File: src/rtl/rsbus_d2r_arbiter_if.sv
// rsbus_d2r_arbiter_if
// Bundles the requester-side and injector-side signals of the d2r arbiter.
//   req_i_stb  : per-requester "complete frame ready"
//   req_i_len  : per-requester frame length select, 0=short, 1=long
//   req_i_bus  : per-requester current word
//   req_o_rd   : per-requester word-consume strobe
//   frm_o_stb  : frame word valid toward the injector
//   frm_o_sof  : first (header) word of a frame
//   frm_o_iid  : injector id of the granted requester
//   frm_o_bus  : frame word
//   frm_i_af   : injector almost-full, [0] short, [1] long
// master modport: the arbiter. slave modport: requesters plus injector.
interface rsbus_d2r_arbiter_if #(
    parameter int unsigned N_REQ  = 4,
    parameter int unsigned WORD_W = 32
);
    logic [N_REQ-1:0]             req_i_stb;
    logic [N_REQ-1:0]             req_i_len;
    logic [N_REQ-1:0][WORD_W-1:0] req_i_bus;
    logic [N_REQ-1:0]             req_o_rd;
    logic                         frm_o_stb;
    logic                         frm_o_sof;
    logic [3:0]                   frm_o_iid;
    logic [WORD_W-1:0]            frm_o_bus;
    logic [1:0]                   frm_i_af;

    modport master (
        input  req_i_stb, req_i_len, req_i_bus, frm_i_af,
        output req_o_rd, frm_o_stb, frm_o_sof, frm_o_iid, frm_o_bus
    );

    modport slave (
        output req_i_stb, req_i_len, req_i_bus, frm_i_af,
        input  req_o_rd, frm_o_stb, frm_o_sof, frm_o_iid, frm_o_bus
    );
endinterface

File: src/rtl/rsbus_d2r_arbiter.sv
// rsbus_d2r_arbiter
// Frame-level round-robin arbiter sharing one ring-injection port between
// N_REQ local devices. One eligible requester is granted per frame and its
// words are streamed, contiguously, onto the frm_o_* port.
// Ports:
//   clk  : clock, rising edge
//   rst  : synchronous reset, active-high
//   bus  : rsbus_d2r_arbiter_if.master (requester inputs, req_o_rd,
//          frame stream outputs, injector almost-full flags)
//
// state | meaning
// IDLE  | pick the next eligible requester starting from ptr
// XFER  | stream the granted frame, one word per cycle
module rsbus_d2r_arbiter #(
    parameter int unsigned N_REQ       = 4,
    parameter logic [3:0]  BASE_ID     = 4'd0,
    parameter int unsigned SHORT_WORDS = 2,
    parameter int unsigned LONG_WORDS  = 10,
    parameter int unsigned WORD_W      = 32
) (
    input  logic                clk,
    input  logic                rst,
    rsbus_d2r_arbiter_if.master bus
);
    localparam int unsigned PTR_W = (N_REQ > 1) ? $clog2(N_REQ) : 1;
    localparam int unsigned CNT_W = $clog2(LONG_WORDS);

    typedef enum logic {
        IDLE = 1'b0,
        XFER = 1'b1
    } state_t;

    state_t            state_q, state_d;
    logic [PTR_W-1:0]  ptr_q, ptr_d;
    logic [PTR_W-1:0]  sel_q, sel_d;
    logic              len_q, len_d;
    logic [CNT_W-1:0]  cnt_q, cnt_d;
    logic              stb_q, stb_d;
    logic              sof_q, sof_d;
    logic [3:0]        iid_q, iid_d;
    logic [WORD_W-1:0] word_q, word_d;

    logic [N_REQ-1:0]  elig;
    logic [N_REQ-1:0]  rd;
    logic [WORD_W-1:0] sel_word;
    logic [CNT_W-1:0]  cnt_last;
    logic              found;
    logic [PTR_W-1:0]  gnt_sel;
    logic [PTR_W-1:0]  gnt_nxt;
    logic              gnt_len;

    always_comb begin
        elig = '0;
        for (int i = 0; i < N_REQ; i++) begin
            elig[i] = bus.req_i_stb[i] && !bus.frm_i_af[bus.req_i_len[i]];
        end
    end

    // Rotating priority as two passes: first the indices at or above ptr,
    // then wrap around to the ones below it.
    always_comb begin
        found   = 1'b0;
        gnt_sel = '0;
        gnt_nxt = '0;
        gnt_len = 1'b0;
        for (int i = 0; i < N_REQ; i++) begin
            if (!found && elig[i] && (i >= int'(ptr_q))) begin
                found   = 1'b1;
                gnt_sel = PTR_W'(i);
                gnt_nxt = PTR_W'((i + 1) % N_REQ);
                gnt_len = bus.req_i_len[i];
            end
        end
        for (int i = 0; i < N_REQ; i++) begin
            if (!found && elig[i]) begin
                found   = 1'b1;
                gnt_sel = PTR_W'(i);
                gnt_nxt = PTR_W'((i + 1) % N_REQ);
                gnt_len = bus.req_i_len[i];
            end
        end
    end

    always_comb begin
        sel_word = '0;
        for (int i = 0; i < N_REQ; i++) begin
            if (sel_q == PTR_W'(i)) begin
                sel_word = bus.req_i_bus[i];
            end
        end
    end

    assign cnt_last = len_q ? CNT_W'(LONG_WORDS - 1) : CNT_W'(SHORT_WORDS - 1);

    always_comb begin
        state_d = state_q;
        ptr_d   = ptr_q;
        sel_d   = sel_q;
        len_d   = len_q;
        cnt_d   = cnt_q;
        stb_d   = 1'b0;
        sof_d   = 1'b0;
        iid_d   = iid_q;
        word_d  = word_q;
        rd      = '0;
        case (state_q)
            IDLE: begin
                if (found) begin
                    sel_d   = gnt_sel;
                    len_d   = gnt_len;
                    cnt_d   = '0;
                    ptr_d   = gnt_nxt;
                    state_d = XFER;
                end
            end
            XFER: begin
                for (int i = 0; i < N_REQ; i++) begin
                    rd[i] = (sel_q == PTR_W'(i));
                end
                stb_d  = 1'b1;
                sof_d  = (cnt_q == '0);
                word_d = sel_word;
                iid_d  = BASE_ID + 4'(sel_q);
                cnt_d  = cnt_q + 1'b1;
                if (cnt_q == cnt_last) begin
                    state_d = IDLE;
                end
            end
            default: state_d = IDLE;
        endcase
    end

    always_ff @(posedge clk) begin
        if (rst) begin
            state_q <= IDLE;
            ptr_q   <= '0;
            sel_q   <= '0;
            len_q   <= 1'b0;
            cnt_q   <= '0;
            stb_q   <= 1'b0;
            sof_q   <= 1'b0;
            iid_q   <= '0;
            word_q  <= '0;
        end else begin
            state_q <= state_d;
            ptr_q   <= ptr_d;
            sel_q   <= sel_d;
            len_q   <= len_d;
            cnt_q   <= cnt_d;
            stb_q   <= stb_d;
            sof_q   <= sof_d;
            iid_q   <= iid_d;
            word_q  <= word_d;
        end
    end

    // Requesters share rst, so the consume strobe is held low while it is asserted.
    assign bus.req_o_rd  = rst ? '0 : rd;
    assign bus.frm_o_stb = stb_q;
    assign bus.frm_o_sof = sof_q;
    assign bus.frm_o_iid = iid_q;
    assign bus.frm_o_bus = word_q;
endmodule

File: src/flat_wrapper.sv
// flat-port wrapper written by rule: the top's interface ports become plain ports
module rsbus_d2r_arbiter_flat 
#(
    parameter int unsigned N_REQ       = 4,
    parameter logic [3:0]  BASE_ID     = 4'd0,
    parameter int unsigned SHORT_WORDS = 2,
    parameter int unsigned LONG_WORDS  = 10,
    parameter int unsigned WORD_W      = 32
)
  (clk, rst, bus_req_i_stb, bus_req_i_len, bus_req_i_bus, bus_frm_i_af, bus_req_o_rd, bus_frm_o_stb, bus_frm_o_sof, bus_frm_o_iid, bus_frm_o_bus);
  rsbus_d2r_arbiter_if #(.N_REQ(N_REQ), .WORD_W(WORD_W)) bus_i ();
  input  logic clk;
  input  logic rst;
  input wire logic [$bits(bus_i.req_i_stb)-1:0] bus_req_i_stb;
  input wire logic [$bits(bus_i.req_i_len)-1:0] bus_req_i_len;
  input wire logic [$bits(bus_i.req_i_bus)-1:0] bus_req_i_bus;
  input wire logic [$bits(bus_i.frm_i_af)-1:0] bus_frm_i_af;
  output wire logic [$bits(bus_i.req_o_rd)-1:0] bus_req_o_rd;
  output wire logic [$bits(bus_i.frm_o_stb)-1:0] bus_frm_o_stb;
  output wire logic [$bits(bus_i.frm_o_sof)-1:0] bus_frm_o_sof;
  output wire logic [$bits(bus_i.frm_o_iid)-1:0] bus_frm_o_iid;
  output wire logic [$bits(bus_i.frm_o_bus)-1:0] bus_frm_o_bus;
  assign bus_i.req_i_stb = bus_req_i_stb;
  assign bus_i.req_i_len = bus_req_i_len;
  assign bus_i.req_i_bus = bus_req_i_bus;
  assign bus_i.frm_i_af = bus_frm_i_af;
  assign bus_req_o_rd = bus_i.req_o_rd;
  assign bus_frm_o_stb = bus_i.frm_o_stb;
  assign bus_frm_o_sof = bus_i.frm_o_sof;
  assign bus_frm_o_iid = bus_i.frm_o_iid;
  assign bus_frm_o_bus = bus_i.frm_o_bus;
  rsbus_d2r_arbiter #(.N_REQ(N_REQ), .BASE_ID(BASE_ID), .SHORT_WORDS(SHORT_WORDS), .LONG_WORDS(LONG_WORDS), .WORD_W(WORD_W)) u_core (.clk(clk), .rst(rst), .bus(bus_i));
endmodule
File: config.mk
export PLATFORM = asap7
export DESIGN_NAME = rsbus_d2r_arbiter_flat
export DESIGN_NICKNAME = d
export VERILOG_FILES = /design/src/rtl/rsbus_d2r_arbiter_if.sv /design/src/rtl/rsbus_d2r_arbiter.sv /design/src/flat_wrapper.sv
export SDC_FILE = /design/constraint.sdc
export NUM_CORES = 1
export LEC_CHECK = 0
export ABC_CLOCK_PERIOD_IN_PS = 295
export BUFFER_PORTS_ARGS = -buffer_cell BUFx2_ASAP7_75t_R
export CORE_ASPECT_RATIO = 0.7
export CORE_MARGIN = 1
export CORE_UTILIZATION = 45
export CORNER = TC
export CTS_CLUSTER_DIAMETER = 30
export DETAILED_ROUTE_END_ITERATION = 6
export PLACE_DENSITY = 0.89
export SLEW_MARGIN = 20
export SYNTH_ARGS = -nofsm -noshare
export SYNTH_HDL_FRONTEND = slang
export SYNTH_SLANG_ARGS = --single-unit
File: constraint.sdc
# times in ps, capacitances in fF
create_clock -name clk -period 295 [get_ports clk]
set_input_delay 59 -clock clk [delete_from_list [all_inputs] [get_ports clk]]
set_output_delay 59 -clock clk [all_outputs]
set_load 5 [all_outputs]
# Word level (Yosys, flattened, before mapping)
# Cells that the tools add are included.
totals:
  ff_bits: 46
  inputBits: 140
  out_inout_bits: 42
op_classes:
  n_addsub: 1
  magnitude_cmp: 7
  n_eq_ne: 5
  n_mux: 52
  bitwise: 1
  reduce_logical: 29
ops:
  columns: ["cell", "n"]
  rows:
  - ["$mux 32", 4]
  - ["$mux 1", 29]
  - ["$mux 2", 13]
  - ["$mux 4", 4]
  - ["$logic_and 1x1->1", 14]
  - ["$logic_not 1->1", 11]
  - ["$lt 1x2->1 const B", 4]
  - ["$pmux 4 s2", 1]
  - ["$add 4x1->4 const B", 1]
  - ["$eq 2x2->1 const B", 2]
  - ["$eq 4x4->1", 1]
  - ["$ge 1x2->1 const A", 2]
  - ["$logic_not 4->1", 1]
  - ["$eq 2x1->1 const B", 1]
  - ["$ge 2x2->1 const A", 1]
  - ["$logic_not 2->1", 1]
  - ["$ne 2x1->1 const B", 1]
  - ["$pmux 1 s2", 1]
  - ["$reduce_and 2->1", 1]
  - ["$reduce_or 2->1", 1]
  - ["$not 1->1", 1]

# Depth between registers and ports, before layout
# Gate-level depths: netlist (run 1).
logic_depth:
  word_depth: 31
  ltp_mapped: 7
  ltp_nobuf: 6

# Worst setup path after synthesis (run 1)
# Ideal clock, no wire load.
synth_path:
  path_type: "register -> output"
  startpoint: "register u_core.sel_q[1]"
  endpoint: "output bus_req_o_rd[1]"
  t_arrival_ps: 222.0
  t_required_ps: 236.0
  setup_slack_ps: 14.0
  stages_incl_launch_ff: 6
  path_cell_list: "DFFHQNx1 > BUFx2 > NAND2x1 > BUFx2 > OR3x1 > INVx1"
synth_between:
  elab_chain_len: 3
synth_lines:
  columns: ["item", "line", "rtl"]
  rows:
  - ["start: declaration", "rsbus_d2r_arbiter.sv:35", "logic [PTR_W-1:0] sel_q, sel_d;"]
  - ["start signal: assignment", "rsbus_d2r_arbiter.sv:147", "sel_q <= sel_d;"]
  - ["$eq 2x1->1", "rsbus_d2r_arbiter.sv:118", "rd[i] = (sel_q == PTR_W'(i));"]
  - ["$mux 4", "rsbus_d2r_arbiter.sv:106", "case (state_q)"]
  - ["$mux 4", "rsbus_d2r_arbiter.sv:158", "assign bus.req_o_rd = rst ? '0 : rd;"]
  - ["end: declaration", "flat_wrapper.sv:18", "output wire logic [$bits(bus_i.req_o_rd)-1:0] bus_req_o_rd;"]
# No other way between the ends.

# Worst setup path in the final report (run 1)
layout_path:
  startpoint: "register u_core.sel_q[0]"
  endpoint: "output bus_req_o_rd[3]"
layout_between:
  elab_chain_len: 3
layout_lines:
  columns: ["item", "line"]
  rows:
  - ["$eq 2x2->1", "rsbus_d2r_arbiter.sv:118"]
  - ["$mux 4", "rsbus_d2r_arbiter.sv:106"]
  - ["$mux 4", "rsbus_d2r_arbiter.sv:158"]
# No other way between the ends.

==> results.tsv, run 1 <==
metric	value	unit
PwrDens	10100	nW/um2
Max-Cap Viols	0	
die area	152	um2
Critical path buffers and inverters	3	
fin crit share	98.9	%
internal power	0.424	mW
Post-synth top flop	DFFHQNx1	
Clock power frac	17.5	%
Max Clock Freq	3.43	GHz
Combinational Power Share	47.9	%
DRT Pass-1 Iters	4	
DRC violations left	0	
later-pin clock latency in the skew report	57	ps
final design utilization	62.5	%
Worst Max-Slew Pin Slew	99.7	ps
layout net count	736	
Antenna diodes	0	
Post-Place Worst Slack	2.36	ps
Detailed Route WL	1310	um
Synth top cells by count	AND2x2 (57), INVx1 (57), DFFHQNx1 (46)	
Peak VDD IR	3190	uV
Adder-Cell Fraction of Synth Area	0	%
grt ovf	0	
simple-gate portion of the synthesized area	28.1	%
worst min-delay path category	in -> reg	
Slew headroom	68.9	%
P_leak	55.7	nW
switching part of the total	34.7	%
share of cells above drive strength 1	58.1	%
vias in the first global route	4518	
WL M2	477	um
final slew viol count	0	
top cell family by delay on the critical path	flip-flops	
hold slack final	22.6	ps
fraction of the yosys area taken by sequential cells	28.1	%
CTS tree	done	
Setup CP Type	reg -> out	
worst path cell trace	BUFx6f, OR2x2, OR3x1, INVx1, BUFx3	
Setup crit end kind	output port	
initial DRC count	140	
core area	103	um2
CP peak stage delay	63	ps
FFs w/ async S/R, synth	0	%
largest family of logic cells by synthesized area	compound AO/OA/AOI/OAI gates	
die width	14.3	um
vias per cell	7.00	
largest net degree at the start of global routing	29	
top cell type's share of synthesized area	28.1	%
outcome	complete, no violations	
CTS clk-pin slew, worst paths	26	ps
Placer Congestion	0.597	
Yosys reg bits	46	
Final HPWL DP	1060	um
Total GRT Usage	10.6	%
M4 WL	177	um
Tmin final	292	ps
global-route wire length before repair	2100	um
syn avg cell area	0.116	um2
crit path max fanout	5	
nature of the critical path startpoint	register	
unrepaired setup endpoints after global routing	yes	
leading area contributor after synthesis	DFFHQNx1	
clock sink count	46	
Initial Util	46.6	%
Layout area overhead	34.1	%
P_sw	0.225	mW
Layout Skew	3.81	ps
Netlist cell types	32	
Die H	10.6	um
sequential share of power	34.6	%
Final ANT Viol Nets	0	
H-tree depth	2	
Hold Vio Cnt, Final	0	
critical path's slowest cell	DFFHQNx1	
# IOs	182	
Netlist Area Pre-Place	47.8	um2
CTS buffer count	5	
total power	0.649	mW
compound-gate portion of the synthesized area	31.9	%
Final setup viols	0	
Setup WS post-layout	3.23	ps
via count	4611	
Longest Clk Path Bufs	2	
row cnt	31	
WL M3	584	um
Critical Path AT	233	ps
Avg WL per Cell	1.99	um
number of synthesis warnings	1	
Area contributors post-synth	DFFHQNx1 (28%), AND2x2 (10%), OA222x2 (9.9%)	
Port Buffers	179	
CTS root buf	BUFx4	
Cells after Synth	411	
xor/xnor share of the synthesized area	1.34	%
Worst EP required	236	ps
==> power by group through the flow <==
stage | Combinational, mW | Clock [mW] | Sequential (mW)
4_1_cts | 0.307 | 0.114 | 0.225
2_1_floorplan | 0.229 | 0 | 0.230
5_1_grt | 0.324 | 0.120 | 0.226
6_report | 0.311 | 0.113 | 0.225
3_3_place_gp | 0.297 | 0 | 0.234
3_5_place_dp | 0.301 | 0 | 0.234
==> sequential cells by signal, summed over array words and instances (netlist names) <==
| name | cells |
|---|---|
| u_core.bus.frm_o_sof | 1 |
| u_core.sel_q | 2 |
| u_core.state_q | 1 |
| u_core.bus.frm_o_bus | 32 |
| u_core.bus.frm_o_stb | 1 |
| u_core.ptr_q | 2 |
| u_core.bus.frm_o_iid | 2 |
| u_core.cnt_q | 4 |
| u_core.len_q | 1 |
==> layout by cell type, fill, tap and decap left out, drive strengths merged, types with 8 or more instances in the layout <==
cell    synthesis  layout
INV            57      57
DFFHQN         46      46
OA222          27      27
NAND2          26      26
AND2           57      57
OR3             8       8
NOR2           34      34
AO21           28      28
AOI21          29      29
OA211          20      20
BUF            33     218
OA21            9       9
==> layer usage <==
metal	track usage, %	part of all wire (%)	up-vias
M7	0	0	-
M6	0	0	0
M5	3.32	5.7	4
M4	4.44	13	93
M3	20.4	44	393
M2	23.6	36	2340
M1	-	-	1781
==> cells by family (layout without fill, tap and decap cells) <==
group,count (synthesis),count (layout)
compound gates,123,123
xor+xnor,4,4
buf+inv,90,275
flops,46,46
other cells,1,2
simple gates,147,147
==> final timing paths <==
path                                                from                       end  slack, ps  cells after the start
worst max-delay path                     u_core.sel_q[0]           bus_req_o_rd[3]          3                      5
worst min-delay path                                 rst  u_core.bus.frm_o_bus[30]         23                      2
worst max register to register           u_core.ptr_q[0]              u_core.len_q         22                      6
worst min register to register  u_core.bus.frm_o_bus[12]  u_core.bus.frm_o_bus[12]         68                      2
==> stage by stage <==
| stage | instance area, um2 | TNS (ps) | cells |
|---|---|---|---|
| floorplan | 47.8 | 0 | 412 |
| detailed placement | 62.3 | 0 | 642 |
| CTS | 63.7 | -1.45 | 654 |
| finish | 64.1 | 0 | 659 |
| global route | 64.1 | -1.65 | 659 |
| global placement | 62.3 | 0 | 642 |
==> repair_timing <==
| action | in CTS | in global routing |
|---|---|---|
| setup buffers | 4 | 5 |
| setup endpoints to repair | 4 | 2 |
| hold buffers | 0 | 0 |
| pin swaps | 0 | 1 |
| resized for setup | 4 | 0 |
==> layout make-up <==
class	instances	area, um2
multi-input combinational	274	29.3
tap	62	1.81
tie	2	0.0875
sequential	46	13.4
inverter	57	2.52
fill	543	38.5
timing repair buffer	210	16.0
clock buffer	8	0.904
No activity file was read; power rests on OpenSTA's default activity.
==> inputs of run 2 (changes only) <==
--- a/config.mk
+++ b/config.mk
@@ -5,6 +5,7 @@
 export SDC_FILE = /design/constraint.sdc
 export NUM_CORES = 1
 export LEC_CHECK = 0
+export ABC_AREA = 1
 export ABC_CLOCK_PERIOD_IN_PS = 295
 export BUFFER_PORTS_ARGS = -buffer_cell BUFx2_ASAP7_75t_R
 export CORE_ASPECT_RATIO = 0.7
@@ -13,7 +14,7 @@
 export CORNER = TC
 export CTS_CLUSTER_DIAMETER = 30
 export DETAILED_ROUTE_END_ITERATION = 6
-export PLACE_DENSITY = 0.89
+export PLACE_DENSITY = 0.9
 export SLEW_MARGIN = 20
 export SYNTH_ARGS = -nofsm -noshare
 export SYNTH_HDL_FRONTEND = slang
==> results.tsv, run 2 <==
metric	value	unit	change
final std cells w/o fill	602		-8.6%
Worst EP required	236	ps	about the same
clock sink count	46		unchanged
worst min-delay path category	in -> reg		
Longest Clk Path Bufs	2		unchanged
Port Buffers	179		unchanged
Setup WS post-layout	-1.57	ps	-4.80 ps
nature of the critical path startpoint	register		
Total GRT Usage	11.2	%	+0.60 points
initial DRC count	194		+39%
Worst Max-Slew Pin Slew	69.5	ps	-30.2 ps
number of synthesis warnings	1		unchanged
Die H	10.2	um	-3.8%
DRC violations left	0		unchanged
Hold Vio Cnt, Final	0		unchanged
FF-to-FF Start	u_core.ptr_q[1]		
Setup CP Type	reg -> out		
vias per cell	7.31		+4.5%
most frequent cell after synthesis	INVx1		
commonest non-fill, non-tap cell in the layout	BUFx2		
vias in the first global route	4227		-6.4%
die width	13.7	um	-4.1%
Post-synth top flop	DFFHQNx1		
CTS buffer count	5		unchanged
final slew viol count	0		unchanged
Peak VDD IR	3970	uV	+25%
Netlist Area Pre-Place	43.4	um2	-9.2%
crit path max fanout	11		+6
Setup crit end kind	output port		
PwrDens	10700	nW/um2	+5.4%
Final setup viols	1		+1
Fill cells	461		-15%
grt ovf	0		unchanged
hold slack final	25.4	ps	+2.72 ps
FFs w/ async S/R, synth	0	%	unchanged
Cells after Synth	358		-13%
hold buffers post-CTS	0		unchanged
Max Clock Freq	3.37	GHz	-1.6%
Post-Place Worst Slack	1.06	ps	-1.30 ps
CTS tree	done		
Area contributors post-synth	DFFHQNx1 (31%), AO221x1 (11%), AO32x1 (7.3%)		
Avg WL per Cell	2.18	um	+9.4%
Initial Util	45.9	%	-0.67 points
syn avg cell area	0.121	um2	+4.2%
top cell type's share of synthesized area	30.9	%	+2.9 points
P_leak	50.7	nW	-9.0%
Slew headroom	78.3	%	+9.4 points
share of cells above drive strength 1	46.1	%	-12 points
Placed Cells	585		-8.9%
leading area contributor after synthesis	DFFHQNx1		
R2R cell count	10		+4
outcome	complete, but fails checks		
core area	94.5	um2	-7.9%
Synth top cells by count	INVx1 (55), DFFHQNx1 (46), AO221x1 (32)		
unrepaired setup endpoints after global routing	yes		
largest net degree at the start of global routing	35		+21%
Tmin final	297	ps	+4.80 ps
CP startpoint	u_core.sel_q[1]		
fin crit share	101	%	+1.6 points
global-route wire length before repair	2020	um	-3.9%
Yosys reg bits	46		unchanged
Critical Path AT	238	ps	+5 ps
later-pin clock latency in the skew report	59	ps	+2 ps
# IOs	182		unchanged
via count	4400		-4.6%
most frequent cells in the layout	BUFx2 (177), INVx1 (53), DFFHQNx1 (45), AO221x1 (32), AO21x1 (31)		
layout net count	681		-7.5%
Post-DP Area	57.5	um2	-7.7%
Final ANT Viol Nets	0		unchanged
Detailed Route WL	1310	um	about the same
total negative setup slack	-1.57	ps	-1.57 ps
H-tree depth	2		unchanged
fraction of the yosys area taken by sequential cells	30.9	%	+2.9 points
failing checks	setup timing		
Netlist cell types	30		-6.3%
Antenna diodes	0		unchanged
CTS root buf	BUFx4		
critical hold path startpoint	rst		
number of flip-flops in the largest register	32		unchanged
Max-Cap Viols	0		unchanged
Layout area overhead	38.4	%	
CTS clk-pin slew, worst paths	29	ps	+3 ps
Placer Congestion	0.607		+1.7%
final instance area	60.0	um2	-6.4%
die area	140	um2	-7.8%
final design utilization	63.5	%	+1.0 points
total power	0.640	mW	-1.4%
Hold Path Stages	2		unchanged
Layout Skew	3.87	ps	+0.0595 ps
row cnt	30		-3.2%
Final HPWL DP	1010	um	-5.1%
DRT Pass-1 Iters	4		unchanged
[run 2: cell types whose count changed after synthesis, sizes merged, moves of 14 or more]
cell and delta:
AOI21 -19, AO32 +27, OA222 -27, OR3 +21, AO221 +32, OA211 -20
NAND2 -14, AND2 -46
[run 2: cell families (layout without fill, tap and decap cells)]
group                  after synthesis  in the layout  synth area share [%]
AO/OA/AOI/OAI                      121            121                  33.0
AND/OR/NAND/NOR                     97             98                  23.9
buffers and inverters               92            274                  11.7
flip-flops                          46             46                  30.9
other                                1              2                 0.101
XOR/XNOR                             1              1                 0.370
[run 2: metal layers]
metal	track usage, %	wire length, um	vias to the layer above
M2	24.3	427	2157
M4	4.20	203	119
M5	5.65	104	0
M1	-	-	1646
M7	0	0	-
M6	0	0	0
M3	20.9	577	478
[run 2: area by class of cell]
type                    count  area, um2  share of cell area, %
clock buffers               6      0.948                   1.58
clock inverters             2      0.219                  0.364
inverters                  64       3.08                   5.13
multi-input cells         220       25.2                   42.0
flip-flops and latches     46       13.4                   22.4
well taps                  60       1.75                   2.92
tie cells                   2     0.0875                  0.146
repair buffers            202       15.3                   25.5
[run 2: path summary, 6_finish.rpt]
| path | end | slack, ps |
|---|---|---|
| setup / recovery | bus_req_o_rd[1] | -2 |
| hold / removal | u_core.cnt_q[2] | 25 |
| setup reg to reg | u_core.ptr_q[0] | 14 |
| hold reg to reg | u_core.bus.frm_o_sof | 62 |
[run 2: power breakdown]
group | internal [mW] | total, mW | switching [mW]
registers | 0.218 | 0.227 | 0.00889
logic | 0.124 | 0.276 | 0.152
clock network | 0.0691 | 0.138 | 0.0685
total | 0.411 | 0.640 | 0.229
[run 2: worst max-delay path, cell delays in order (launching register included)]
cell and delay, ps:
DFFHQNx2 77, INVx2 20, NOR2x2 24, AND2x2 28, BUFx2 27
[run 2: repair_timing]
action | 4_1_cts | 5_1_grt
cloned | 0 | 1
pin swaps | 1 | 0
endpoints found under the setup margin | 4 | 5
resized for setup | 11 | 8
setup buffers | 4 | 5
==> inputs of run 3 (changes only) <==
--- a/config.mk
+++ b/config.mk
@@ -6,16 +6,17 @@
 export NUM_CORES = 1
 export LEC_CHECK = 0
 export ABC_AREA = 1
-export ABC_CLOCK_PERIOD_IN_PS = 295
+export ABC_CLOCK_PERIOD_IN_PS = 310
 export BUFFER_PORTS_ARGS = -buffer_cell BUFx2_ASAP7_75t_R
+export CELL_PAD_IN_SITES_DETAIL_PLACEMENT = 1
+export CELL_PAD_IN_SITES_GLOBAL_PLACEMENT = 2
 export CORE_ASPECT_RATIO = 0.7
 export CORE_MARGIN = 1
-export CORE_UTILIZATION = 45
+export CORE_UTILIZATION = 27
 export CORNER = TC
 export CTS_CLUSTER_DIAMETER = 30
 export DETAILED_ROUTE_END_ITERATION = 6
-export PLACE_DENSITY = 0.9
-export SLEW_MARGIN = 20
+export PLACE_DENSITY = 0.93
 export SYNTH_ARGS = -nofsm -noshare
 export SYNTH_HDL_FRONTEND = slang
 export SYNTH_SLANG_ARGS = --single-unit
==> constraint.sdc (replaced) <==
# times in ps, capacitances in fF
create_clock -name clk -period 310 [get_ports clk]
set_input_delay 62 -clock clk [delete_from_list [all_inputs] [get_ports clk]]
set_output_delay 62 -clock clk [all_outputs]
set_load 5 [all_outputs]
==> results.tsv, run 3 (synthesis results as in run 2) <==
metric	value	unit	change
most frequent cells in the layout	BUFx2 (180), INVx1 (54), DFFHQNx1 (44), AO221x1 (32), AO21x1 (31)		
clock sink count	46		unchanged
die area	216	um2	+54%
number of flip-flops in the largest register	32		unchanged
Post-DP Area	58.1	um2	+1.0%
Max-Cap Viols	0		unchanged
final design utilization	39.1	%	-24 points
Placed Cells	601		+2.7%
Slew headroom	75.2	%	-3.0 points
Post-Place Worst Slack	7.12	ps	+6.06 ps
initial DRC count	159		-18%
DRT Pass-1 Iters	4		unchanged
hold slack final	29.7	ps	+4.30 ps
Initial Util	28.0	%	-18 points
vias per cell	6.88		-5.8%
grt ovf	0		unchanged
global-route wire length before repair	2180	um	+8.1%
largest net degree at the start of global routing	27		-23%
Layout Skew	3.90	ps	+0.0279 ps
Hold Vio Cnt, Final	0		unchanged
share of cells above drive strength 1	46.7	%	+0.58 points
PwrDens	9750	nW/um2	-8.6%
Final ANT Viol Nets	0		unchanged
Detailed Route WL	1430	um	+9.1%
Longest Clk Path Bufs	2		unchanged
die width	17.1	um	+25%
final instance area	60.6	um2	+0.97%
total negative setup slack	0	ps	+1.57 ps
CTS buffer count	5		unchanged
nature of the critical path startpoint	register		
via count	4281		-2.7%
CTS root buf	BUFx4		
H-tree depth	2		unchanged
total power	0.591	mW	-7.7%
Critical Path AT	239	ps	about the same
row cnt	38		+27%
Worst Max-Slew Pin Slew	79.2	ps	+9.74 ps
Final HPWL DP	1180	um	+17%
Worst EP required	248	ps	+12 ps
Fill cells	1032		+120%
Antenna diodes	0		unchanged
Setup CP Type	reg -> out		
P_leak	50.8	nW	+0.20%
Tmin final	301	ps	
Avg WL per Cell	2.30	um	+5.6%
fin crit share	97.1	%	
unrepaired setup endpoints after global routing	no		
CTS tree	done		
crit path max fanout	11		unchanged
worst min-delay path category	in -> reg		
# IOs	182		unchanged
DRC violations left	0		unchanged
Setup crit end kind	output port		
hold buffers post-CTS	0		unchanged
Final setup viols	0		-1
Placer Congestion	0.549		-9.7%
Max Clock Freq	3.32	GHz	
layout net count	685		+0.59%
Layout area overhead	39.7	%	
Port Buffers	179		unchanged
core area	155	um2	+64%
Setup WS post-layout	8.94	ps	+10.5 ps
CTS clk-pin slew, worst paths	27	ps	-2 ps
final std cells w/o fill	622		+3.3%
later-pin clock latency in the skew report	58	ps	about the same
Total GRT Usage	7.81	%	-3.4 points
commonest non-fill, non-tap cell in the layout	BUFx2		
outcome	complete, no violations		
Die H	12.6	um	+23%
vias in the first global route	4232		+0.12%
Peak VDD IR	2690	uV	-32%
final slew viol count	0		unchanged
run 3: area by class of cell:
cell class | count | area [um2] | area share (%)
Inverter | 64 | 3.02 | 4.98
Clock inverter | 1 | 0.102 | 0.168
Multi-Input combinational cell | 219 | 25.2 | 41.6
Timing Repair Buffer | 207 | 15.8 | 26.0
Tie cell | 2 | 0.0875 | 0.144
Clock buffer | 7 | 0.787 | 1.30
Sequential cell | 46 | 13.4 | 22.2
Tap cell | 76 | 2.22 | 3.66
run 3: worst max-delay path: stages (launching register included):
cell and delay (ps):
DFFHQNx2 72, BUFx3 27, NOR2x2 26, AND2x2 27, BUFx2 27
run 3: worst paths after layout:
path | start | end | slack, ps | cells after the start
setup / recovery | u_core.sel_q[1] | bus_req_o_rd[3] | 9 | 4
hold / removal | rst | u_core.cnt_q[1] | 30 | 2
setup reg to reg | u_core.ptr_q[1] | u_core.cnt_q[2] | 23 | 9
hold reg to reg | u_core.cnt_q[2] | u_core.bus.frm_o_sof | 62 | 1
run 3: metal layers:
metal	part of all wire, %	routed length, um	GRT usage [%]
M2	41	587	18.5
M3	43	612	14.1
M4	9.7	139	2.71
M5	6.5	93	3.03
M6	0	0	0
M7	0	0	0
run 3: repair_timing:
| action | 4_1_cts | 5_1_grt |
|---|---|---|
| setup buffers | 5 | 8 |
| pin swaps | 0 | 2 |
| resized for setup | 10 | 1 |
| setup endpoints to repair | 4 | 4 |
run 3: power by group:
part	leakage, nW	switching [mW]	total (mW)	internal, mW
combinational	39.3	0.145	0.267	0.122
clock	1.10	0.0582	0.106	0.0480
sequential	10.4	0.00989	0.217	0.207
